## config.mk

```make
export PLATFORM = asap7
export DESIGN_NAME = lvds_tx_word_fifo
export DESIGN_NICKNAME = d
export VERILOG_FILES = /design/src/rtl/lvds_tx_word_fifo.sv
export SDC_FILE = /design/constraint.sdc
export NUM_CORES = 1
export LEC_CHECK = 0
export BUFFER_PORTS_ARGS = -buffer_cell BUFx2_ASAP7_75t_R
export CORE_ASPECT_RATIO = 1.75
export CORE_MARGIN = 1
export CORE_UTILIZATION = 45
export CORNER = WC
export DETAILED_ROUTE_END_ITERATION = 10
export SLEW_MARGIN = 30
export SYNTH_ARGS = -nofsm -noshare
export SYNTH_HDL_FRONTEND = slang
export SYNTH_SLANG_ARGS = --single-unit
```

## constraint.sdc

```tcl
# times in ps, capacitances in fF
create_clock -name tx_inclock -period 790 [get_ports tx_inclock]
set_input_delay 158 -clock tx_inclock [delete_from_list [all_inputs] [get_ports tx_inclock]]
set_output_delay 158 -clock tx_inclock [all_outputs]
set_load 5 [all_outputs]
```

## src/rtl/lvds_tx_word_fifo.sv

```systemverilog
// Word FIFO feeding the LVDS link transmitter: buffers 31-bit payload words and
// presents the head word with bit 31 forced high as a valid marker.
module lvds_tx_word_fifo #(
    parameter int DEPTH = 8,
    parameter int AW    = 3
) (
    input  logic          tx_inclock,
    input  logic          reset_n,
    input  logic          flush,
    input  logic [30:0]   wr_data,
    input  logic          wr_en,
    output logic          wr_rdy,
    output logic [31:0]   enq_tx,
    output logic          RDY_enq_tx,
    input  logic          EN_enq_tx,
    output logic [AW:0]   count,
    output logic [15:0]   sent_cnt,
    output logic          overflow,
    output logic          underflow
);

    localparam logic [AW:0] FULL_CNT = DEPTH[AW:0];

    logic [30:0]   mem [DEPTH];
    logic [AW-1:0] wp;
    logic [AW-1:0] rp;
    logic          push;
    logic          pop;

    // Handshakes: a push is accepted when wr_en && wr_rdy and a pop when
    // EN_enq_tx && RDY_enq_tx, both at the rising edge; ready flags depend only
    // on registered count, never on the request inputs.
    assign wr_rdy     = (count != FULL_CNT);
    assign RDY_enq_tx = (count != '0);
    assign push       = wr_en && wr_rdy;
    assign pop        = EN_enq_tx && RDY_enq_tx;
    assign enq_tx     = RDY_enq_tx ? {1'b1, mem[rp]} : 32'h0000_0000;

    always_ff @(posedge tx_inclock) begin
        if (reset_n && !flush && push) begin
            mem[wp] <= wr_data;
        end
    end

    always_ff @(posedge tx_inclock) begin
        if (!reset_n) begin
            wp        <= '0;
            rp        <= '0;
            count     <= '0;
            sent_cnt  <= '0;
            overflow  <= 1'b0;
            underflow <= 1'b0;
        end else if (flush) begin
            wp    <= '0;
            rp    <= '0;
            count <= '0;
        end else begin
            if (push) begin
                wp <= wp + 1'b1;
            end
            if (pop) begin
                rp       <= rp + 1'b1;
                sent_cnt <= sent_cnt + 16'd1;
            end
            case ({push, pop})
                2'b10:   count <= count + 1'b1;
                2'b01:   count <= count - 1'b1;
                default: count <= count;
            endcase
            if (wr_en && !wr_rdy) begin
                overflow <= 1'b1;
            end
            if (EN_enq_tx && !RDY_enq_tx) begin
                underflow <= 1'b1;
            end
        end
    end

endmodule

```

Yosys cells after proc, flatten, opt, wreduce, memory -nomap -nowiden
Memory sizes are Yosys's and may differ from the RTL's. A register that Yosys moved wholly into a read port is not among the register bits.
Cells that the tools add are included.
{ "classes": {"addsub": 5, "n_eq_ne": 3, "muxes": 6, "bitwise": 2, "n_reduce_logical": 15} }
{ "op_table": {"columns": ["op", "count"], "rows": [
  ["32-bit two-way mux", 1],
  ["16-bit by 1-bit adder with 16-bit output, second input constant", 1],
  ["4-bit case mux with 2 select lines", 1],
  ["3-bit by 1-bit adder with 3-bit output, second input constant", 2],
  ["1-bit logical AND", 6],
  ["3-bit two-way mux", 2],
  ["2-bit AND reduction", 3],
  ["4-bit by 1-bit adder with 4-bit output, second input constant", 1],
  ["4-bit inequality test, second input constant", 1],
  ["4-bit nonzero test", 1],
  ["4-bit by 1-bit subtractor with 4-bit output, second input constant", 1],
  ["1-bit logical NOT", 3],
  ["2-bit by 1-bit == test with 1-bit output, second input constant", 1],
  ["2-bit == test, second input constant", 1],
  ["1-bit two-way mux", 2],
  ["1-bit inverter", 2],
  ["2-bit nonzero test", 1],
  ["2-bit OR reduction", 1]
]} }
{ "totals": {"register_bits": 28, "ram_bits": 248, "memories": 1} }
{ "memory_table": {"columns": ["memory", "depth", "width", "rd", "rd_clocked_by_memory_dff", "write_ports", "line", "text"], "rows": [
  ["mem", 8, 31, 1, 1, 1, "24", "logic [30:0] mem [DEPTH];"]
]} }

Logic depth before layout (Yosys ltp)
Gate-level depths: netlist of run 1.
{ "logic_depth": {"word_depth": 5, "depth_mapped": 10, "mapped_depth_nobuf": 8} }

Worst setup path after synthesis of run 1
Ideal clock, no wire load.
{ "synth_path": {"path_kind": "reg2out", "start": "register (tool-made name)", "end": "output port enq_tx[18]", "arrival_ps": 375.3, "path_slack_ps": 256.7, "path_stages_with_launch": 8, "cell_sequence": "DFFHQNx1 BUFx2 BUFx2 BUFx2 NAND2x1 OA211x2 OR3x1 AND3x1"} }
{ "synth_rtl": {"columns": ["element", "line", "text"], "rows": [
  ["end, declared", "13", "output logic [31:0] enq_tx,"]
]} }

==> qor.yml, run 1 <==
worst_setup_path:
  path_cells: "BUFx5, OA211x2, OR3x1, AND3x1, BUFx2"
  end_kind: "primary output"
  startpoint_type: "flip-flop"
  worstReg2RegEnd: "mem[7][17]$_DFFE_PP_"
  cp.required_ps: 632
  crit_type: "flip-flop to primary output"
  r2r.worst_path.cells: 8
  cp_slowest_cell: "DFFHQNx3"
  crit_cells: 5
  critPathTopFamily: "flip-flops"
  r2r_slack_ps: 262
  cp.buffers_inverters: 2
  crit_path_max_fanout: 48
  r2r_start: "count[2]$_SDFFE_PP0P_"
  critPathMaxStageDelay_ps: 149
  arrival_ps: 598
  crit_end: "enq_tx[6]"
power:
  p_leak_nw: 2610
  power_density_nw_per_um2: 3710
  finalPower_mw: 0.750
  ir_drop_mv: 2.07
yosys:
  yosys_register_bits: 279
  synth_area_um2: 186
  ys_seq_area_frac: 0.436
  ys_types: 31
  avgSynthCellArea_um2: 0.125
  async_flop_share: 0
  syn_nets: 1527
  netlist_instances: 1490
  synth_warnings: 1
  synth-main-ff-cell: "DFFHQNx1"
floorplanning:
  dieArea_um2: 503
  pin_count: 92
  row_count: 99
  core_area_um2: 410
  die_h_um: 28.9
  die_w_um: 17.4
  initial_core_util: 0.455
final_layout:
  instances_no_fill: 1728
  layout_common_cells: "DFFHQNx1, NAND2x1, AO21x1"
  design_area_um2: 202
  nets: 1559
  drive_gt1_frac: 0.257
  antennaDiodeCount: 0
  final_common_cell: "DFFHQNx1"
  syn2layout_area_growth_pct: 8.38
  fillers: 2186
clock_tree:
  cts_tree: "done"
  worstSkewPairLatency_ps: 121
  cts_setup_buffers: 0
  clkSinkCount: 279
  cts_max_level: 1
  clk_path_buf_depth: 3
  cts_buffers: 16
  cts_hold_buffers: 0
  ctsResizeCount: 0
  root_buffer: "BUFx8"
  cts.clk_slew.worst_paths_ps: 24
sta:
  finalHoldViolations: 0
  finalSetupTns_ps: 0
  worst_slew_pin_slew_ps: 178
  fin_crit_sh: 0.957
  setup_viol_count_final: 0
  min_period_ps: 756
  fin_skew_ps: 11.8
  grt_setup_unrepaired: "false"
  holdWs_ps: 80.0
  fmax_mhz: 1320
  relSlewSlack: 0.442
  finalMaxSlewViolations: 0
route:
  drtPass1Iterations: 4
  vias: 12051
  wl_per_cell_um: 2.10
  wl_m4_um: 206
  m3WireLength_um: 1860
  vias_per_cell: 6.97
  drc_errors: 0
  drt-m2-wl_um: 1470
  dr.max_layer_used: "M5"
  drt_iter0_markers: 238
  finalWirelength_um: 3630
  final_antenna_net_count: 0
flow_run:
  drv_cap: 0
place:
  dp.cells: 1696
  dpl.hpwl_um: 2250
  place.gp.congestion: 0.530
  placed_area_um2: 194
  port_buffers: 91
global_route:
  overflow: 0
  grt_max_degree: 65
  gr-usage-all-layers: 0.0863
  grt_pass1_wl_um: 5670
  grt_pass1_vias: 11026
min_path:
  hold_path_class: "input pin to flip-flop"
run_status:
  status: "finished, final reports clean"
## worst min-delay path, cell delays in order
cell and delay (ps):
BUFx2 26, OAI21x1 14, AND3x1 24
## logic make-up (layout without fill, tap and decap cells)
| kind of cell | count (synthesis) | in the layout | synth area share |
|---|---|---|---|
| flops | 279 | 279 | 0.436 |
| simple gates | 537 | 537 | 0.260 |
| xor+xnor | 12 | 12 | 0.0104 |
| buf+inv | 273 | 313 | 0.0842 |
| compound gates | 388 | 388 | 0.208 |
| fa+ha+maj | 1 | 1 | 0.00110 |
## metrics by stage
step	worst slack [ps]	util
6_report	34.0	0.493
5_1_grt	23.1	0.493
4_1_cts	50.6	0.488
3_5_place_dp	177	0.473
3_3_place_gp	179	0.470
2_1_floorplan	257	-
## metal layers
metal / vias up / global-route usage
M3: 396 / 0.188
M1: 4950 / -
M2: 6652 / 0.193
M5: 0 / 0.0182
M4: 53 / 0.0173
M6: 0 / 0
M7: - / 0
## cell usage after synthesis (2+ instances only)
master,instances,area (um^2)
OR5x1,3,0.350
BUFx3,18,1.57
AND2x2,13,1.14
OA21x2,65,6.63
XOR2x2,2,0.321
OR3x1,71,6.21
NAND2x1,196,17.1
BUFx2,95,6.93
AND3x1,45,3.94
OA211x2,127,14.8
OR4x2,5,0.583
XNOR2x2,9,1.44
AND4x1,3,0.306
BUFx6f,2,0.292
OR4x1,2,0.204
AO21x1,188,16.4
DFFHQNx1,279,81.4
NOR2x1,187,16.4
INVx1,158,6.91
OR5x2,3,0.394
OAI21x1,6,0.700
AND5x2,4,1.17
## flip-flops by register name (all words and copies together) (netlist names), named ones only
register / cells
mem: 248
sent_cnt: 16
count: 4
rp: 3
wp: 3
overflow: 1
underflow: 1
## area by class of cell
type,count,area [um^2],share of cell area
inverters,158,6.97,0.0345
flip-flops and latches,279,81.4,0.403
multi-input cells,938,89.3,0.442
clock buffers,23,6.17,0.0305
well taps,198,5.77,0.0286
clock inverters,3,0.219,0.00108
repair buffers,129,12.1,0.0600
## power breakdown
part	switching, mW	leakage (nW)	internal (mW)
logic	0.0511	1580	0.0641
registers	0.0203	895	0.373
clock network	0.110	135	0.129
## how the worst min path moves through the flow
stage	startpoint	endpoint	slack, ps	cells past startpoint
after global routing	wr_en	overflow$_SDFFE_PN0P_	74	2
after floorplan	mem[3][0]$_DFFE_PP_	mem[3][0]$_DFFE_PP_	95	2
final	flush	sent_cnt[0]$_SDFFE_PN0P_	80	3
after CTS	flush	sent_cnt[0]$_SDFFE_PN0P_	76	3
after global placement	overflow$_SDFFE_PN0P_	overflow$_SDFFE_PN0P_	96	2
after detailed placement	mem[3][3]$_DFFE_PP_	mem[3][3]$_DFFE_PP_	97	2
Note: power is estimated with default switching activity, not from simulation.
==> inputs of run 2 (changes only) <==
==> constraint.sdc (replaced) <==
# times in ps, capacitances in fF
create_clock -name tx_inclock -period 737 [get_ports tx_inclock]
set_input_delay 147.4 -clock tx_inclock [delete_from_list [all_inputs] [get_ports tx_inclock]]
set_output_delay 147.4 -clock tx_inclock [all_outputs]
set_load 5 [all_outputs]
==> qor.yml, run 2 (same netlist as run 1, synthesis figures left out) <==
worst_setup_path:
  r2r_slack_ps: 203  # -59 ps
  end_kind: "primary output"
  arrival_ps: 566  # -31 ps
  critPathTopFamily: "buffers and inverters"
  cp.required_ps: 590  # -42 ps
  cp.buffers_inverters: 4  # +2
  critPathMaxStageDelay_ps: 97  # -53 ps
  crit_path_max_fanout: 26  # -46%
  crit_type: "flip-flop to primary output"
  cp_slowest_cell: "DFFHQNx2"
  startpoint_type: "flip-flop"
  path_cells: "BUFx3, BUFx12, BUFx12f, OA211x2, OR3x1, AND3x1, BUFx2"
clock_tree:
  cts_buffers: 16  # unchanged
  clkSinkCount: 279  # unchanged
  cts_max_level: 1  # unchanged
  cts.clk_slew.worst_paths_ps: 23  # about the same
  clk_path_buf_depth: 3  # unchanged
  worstSkewPairLatency_ps: 121  # about the same
  cts_tree: "done"
  root_buffer: "BUFx8"
route:
  finalWirelength_um: 3670  # +0.99%
  drt_iter0_markers: 255  # +7.1%
  vias_per_cell: 6.97  # about the same
  final_antenna_net_count: 0  # unchanged
  drtPass1Iterations: 4  # unchanged
  wl_per_cell_um: 2.11  # +0.47%
  vias: 12106  # +0.46%
  drc_errors: 0  # unchanged
sta:
  finalMaxSlewViolations: 0  # unchanged
  fmax_mhz: 1400
  grt_setup_unrepaired: "false"
  finalHoldViolations: 0  # unchanged
  setup_viol_count_final: 0  # unchanged
  min_period_ps: 714
  fin_ws_ps: 23.1  # -10.9 ps
  relSlewSlack: 0.287  # -0.155
  finalSetupTns_ps: 0  # unchanged
  fin_crit_sh: 0.969
  worst_slew_pin_slew_ps: 228  # +49.6 ps
  fin_skew_ps: 11.8  # -0.0474 ps
flow_run:
  drv_cap: 0  # unchanged
floorplanning:
  die_h_um: 28.9  # unchanged
  pin_count: 92  # unchanged
  initial_core_util: 0.455  # unchanged
  dieArea_um2: 503  # unchanged
  die_w_um: 17.4  # unchanged
  core_area_um2: 410  # unchanged
  row_count: 99  # unchanged
final_layout:
  final_common_cell: "DFFHQNx1"
  drive_gt1_frac: 0.261  # +0.00435
  largest_reg_flops: 248  # unchanged
  nets: 1567  # +0.51%
  antennaDiodeCount: 0  # unchanged
  syn2layout_area_growth_pct: 9.11
  layout_common_cells: "DFFHQNx1, NAND2x1, AO21x1"
  largest-register: "mem"
  top_regs: "mem x248, sent_cnt x16, count x4"
power:
  ir_drop_mv: 2.29  # +11%
  p_leak_nw: 2650  # +1.5%
  combPwrFrac: 0.152  # -0.004
  switching_share: 0.240  # -0.00248
  power_density_nw_per_um2: 4030  # +8.6%
  p_seq_frac: 0.515  # -0.010
  intPower_mw: 0.621  # +9.8%
  p_clk_frac: 0.333  # +0.014
  power.switching_mw: 0.197  # +8.3%
global_route:
  grt_pass1_wl_um: 5710  # +0.72%
  gr-usage-all-layers: 0.0873  # +0.000982
  overflow: 0  # unchanged
  grt_max_degree: 63  # -3.1%
  grt_pass1_vias: 11140  # +1.0%
place:
  place.gp.congestion: 0.535  # +0.94%
  place_ws_ps: 130  # -47.9 ps
  dpl.hpwl_um: 2310  # +2.4%
  port_buffers: 91  # unchanged
min_path:
  hold_path_class: "input pin to flip-flop"
run_status:
  status: "finished, final reports clean"
[run 2: changes by cell type in the layout (fill, tap and decap cells not counted), sizes merged]
cell | previous run | this run
BUF | 152 | 162
INV | 161 | 160
[run 2: path summary, 6_finish.rpt]
| kind | startpoint | endpoint | depth (start not counted) |
|---|---|---|---|
| worst max-delay path | flip-flop | enq_tx[26] | 7 |
| worst min-delay path | flush | sent_cnt[0]$_SDFFE_PN0P_ | 3 |
| worst max register to register | count[2]$_SDFFE_PP0P_ | mem[3][19]$_DFFE_PP_ | 8 |
| worst min register to register | overflow$_SDFFE_PN0P_ | overflow$_SDFFE_PN0P_ | 2 |
[run 2: power groups by stage]
stage          clock [mW]  combinational [mW]  sequential, mW
2_1_floorplan           0               0.106           0.431
3_3_place_gp            0               0.124           0.434
3_5_place_dp            0               0.124           0.434
4_1_cts             0.277               0.125           0.423
5_1_grt             0.288               0.132           0.424
6_report            0.273               0.125           0.422
[run 2: layout make-up]
class,instances,area (um^2)
Multi-Input combinational cell,938,89.3
Inverter,158,6.95
Clock inverter,2,0.175
Timing Repair Buffer,137,12.9
Sequential cell,279,81.4
Clock buffer,25,6.81
Fill cell,2135,207
Tap cell,198,5.77
[run 2: timing repair]
item | in CTS | in global routing
setup buffers | 1 | 0
resized for setup | 0 | 0
hold buffers | 0 | 0
endpoints found under the setup margin | 7 | 0
[run 2: metal layers]
metal  wire (um)  global-route usage  share of wire
M6             0                   0              0
M4           228              0.0177          0.062
M5            98              0.0197          0.027
M3          1830               0.188           0.50
M7             0                   0              0
M2          1520               0.197           0.41
[run 2: per-stage QoR]
stage,utilization,cells,hold slack [ps],total power [mW],instance area (um^2)
global placement,0.473,1699,94.4,0.558,194
detailed placement,0.474,1701,95.4,0.558,194
floorplan,-,1490,95.5,0.537,186
CTS,0.491,1729,65.7,0.825,201
finish,0.496,1737,69.9,0.820,203
global route,0.496,1737,65.0,0.843,203
[run 2: tightest hold or removal path: stages]
cell and delay (ps):
BUFx2 26, OAI21x1 14, AND3x1 24
==> inputs of run 3 (changes only) <==
--- a/config.mk
+++ b/config.mk
@@ -11,6 +11,7 @@
 export CORE_UTILIZATION = 45
 export CORNER = WC
 export DETAILED_ROUTE_END_ITERATION = 10
+export PLACE_DENSITY = 0.67
 export SLEW_MARGIN = 30
 export SYNTH_ARGS = -nofsm -noshare
 export SYNTH_HDL_FRONTEND = slang
==> constraint.sdc (replaced) <==
# times in ps, capacitances in fF
create_clock -name tx_inclock -period 650 [get_ports tx_inclock]
set_input_delay 130 -clock tx_inclock [delete_from_list [all_inputs] [get_ports tx_inclock]]
set_output_delay 130 -clock tx_inclock [all_outputs]
set_load 5 [all_outputs]
==> qor.yml, run 3 (same netlist as run 1, synthesis figures left out) <==
run_status:
  status: "finished, final reports clean"
power:
  finalPower_mw: 0.906  # +11%
  p_leak_nw: 2640  # -0.42%
  combPwrFrac: 0.160  # +0.008
  power.switching_mw: 0.223  # +13%
  p_clk_frac: 0.312  # -0.021
  intPower_mw: 0.681  # +9.7%
  switching_share: 0.246  # +0.00602
  power_density_nw_per_um2: 4470  # +11%
  ir_drop_mv: 2.73  # +19%
  p_seq_frac: 0.528  # +0.013
worst_setup_path:
  cp.required_ps: 520  # -70 ps
  startpoint_type: "flip-flop"
  arrival_ps: 510  # -56 ps
  crit_path_max_fanout: 39  # +50%
  crit_type: "flip-flop to primary output"
  end_kind: "primary output"
clock_tree:
  clkSinkCount: 279  # unchanged
  clk_path_buf_depth: 3  # unchanged
  worstSkewPairLatency_ps: 120  # about the same
  cts_max_level: 1  # unchanged
  cts_buffers: 16  # unchanged
  cts.clk_slew.worst_paths_ps: 24  # about the same
  root_buffer: "BUFx8"
  cts_tree: "done"
sta:
  relSlewSlack: 0.386  # +0.0986
  finalHoldViolations: 0  # unchanged
  fin_skew_ps: 10.5  # -1.23 ps
  worst_slew_pin_slew_ps: 197  # -31.5 ps
  grt_setup_unrepaired: "true"
  min_period_ps: 640
  fin_crit_sh: 0.985
  setup_viol_count_final: 0  # unchanged
  finalMaxSlewViolations: 0  # unchanged
  fmax_mhz: 1560
global_route:
  grt.busiest_layer: "M2"
  overflow: 0  # unchanged
  use_m4: 0.0199  # +0.00218
  gr-usage-m2: 0.188  # -0.00881
  grt_pass1_wl_um: 5590  # -2.0%
  gr-usage-all-layers: 0.0847  # -0.00260
  grt_pass1_vias: 11243  # +0.92%
  grt_max_degree: 63  # unchanged
  use_m3: 0.181  # -0.00681
route:
  vias_per_cell: 7.05  # +1.1%
  vias: 12217  # +0.92%
  drc_errors: 0  # unchanged
  wl_per_cell_um: 2.08  # -1.6%
  finalWirelength_um: 3600  # -1.8%
  drtPass1Iterations: 4  # unchanged
  final_antenna_net_count: 0  # unchanged
  drt_iter0_markers: 250  # -2.0%
final_layout:
  drive_gt1_frac: 0.262  # +0.00116
  antennaDiodeCount: 0  # unchanged
  syn2layout_area_growth_pct: 8.90
  multi_input_area_um2: 89.5  # +0.16%
  fillers: 2103  # -1.5%
  top_regs: "mem x248, sent_cnt x16, count x4"
  nets: 1563  # -0.26%
  largest-register: "mem"
  largest_reg_flops: 248  # unchanged
  layout_common_cells: "DFFHQNx1, NAND2x1, AO21x1"
  instances_no_fill: 1734  # -0.17%
  seq_area_um2: 81.4  # unchanged
  final_common_cell: "DFFHQNx1"
place:
  place.gp.congestion: 0.540  # +0.84%
  dpl.hpwl_um: 2220  # -3.9%
  port_buffers: 91  # unchanged
  dp.cells: 1701  # unchanged
floorplanning:
  pin_count: 92  # unchanged
  die_h_um: 28.9  # unchanged
  initial_core_util: 0.455  # unchanged
  dieArea_um2: 503  # unchanged
  row_count: 99  # unchanged
  die_w_um: 17.4  # unchanged
  core_area_um2: 410  # unchanged
min_path:
  hold_path_class: "input pin to flip-flop"
flow_run:
  drv_cap: 0  # unchanged
## run 3: cell count changes in the layout (fill, tap and decap cells not counted), moves of 2 or more
cell | before | now
NAND2x1 | 196 | 194
BUFx4f | 2 | 6
BUFx3 | 13 | 29
BUFx12 | 3 | 0
BUFx24 | 2 | 0
BUFx2 | 99 | 80
NAND2x2 | 0 | 2
BUFx10 | 4 | 1
BUFx6f | 11 | 16
AND3x2 | 1 | 3
AND3x1 | 45 | 43
## run 3: what timing repair did
item / 4_1_cts / 5_1_grt
pin swaps: 0 / 11
setup buffers: 2 / 2
gates resized for setup: 19 / 43
cloned: 0 / 1
endpoints found under the setup margin: 31 / 31
hold buffers: 0 / 0
## run 3: cell type report
type / instances / share of cell area
well taps: 198 / 0.0284
repair buffers: 133 / 0.0638
multi-input cells: 938 / 0.441
clock buffers: 27 / 0.0296
clock inverters: 1 / 0.00201
inverters: 158 / 0.0343
flip-flops and latches: 279 / 0.401
## run 3: final timing paths
path | slack (ps) | to | depth (start not counted) | start
worst max-delay path | 10 | enq_tx[2] | 7 | flip-flop
worst min-delay path | 52 | sent_cnt[0]$_SDFFE_PN0P_ | 3 | flush
worst max register to register | 138 | mem[3][14]$_DFFE_PP_ | 6 | count[2]$_SDFFE_PP0P_
worst min register to register | 97 | mem[7][7]$_DFFE_PP_ | 2 | mem[7][7]$_DFFE_PP_
## run 3: critical path, stage by stage (launching register included)
cell	delay [ps]
DFFHQNx3	119
BUFx6f	47
BUFx16f	43
NAND2x2	20
OA211x2	40
OR3x1	25
AND3x1	44
BUFx3	41
## run 3: per-stage QoR
stage | area, um^2 | setup TNS (ps) | util | setup slack (ps) | hold slack (ps)
final | 203 | 0 | 0.495 | 9.80 | 52.2
after global routing | 203 | -63.7 | 0.495 | -7.40 | 47.8
after CTS | 202 | -3.32 | 0.492 | -2.96 | 46.9
after detailed placement | 194 | 0 | 0.474 | 91.9 | 95.8
after global placement | 194 | 0 | 0.474 | 92.3 | 94.1
after floorplan | 186 | 0 | - | 145 | 95.5
## run 3: power by group through the flow
| stage | clock network [mW] | registers (mW) | logic [mW] |
|---|---|---|---|
| 5_1_grt | 0.299 | 0.480 | 0.153 |
| 4_1_cts | 0.288 | 0.479 | 0.143 |
| 3_5_place_dp | 0 | 0.492 | 0.141 |
| 3_3_place_gp | 0 | 0.491 | 0.140 |
| 2_1_floorplan | 0 | 0.489 | 0.119 |
| 6_report | 0.283 | 0.479 | 0.145 |
## run 3: routing by layer
metal	wire length (um)	vias up
M1	-	4960
M2	1380	6711
M3	1830	497
M4	278	49
M5	109	0
M6	0	0
M7	0	-
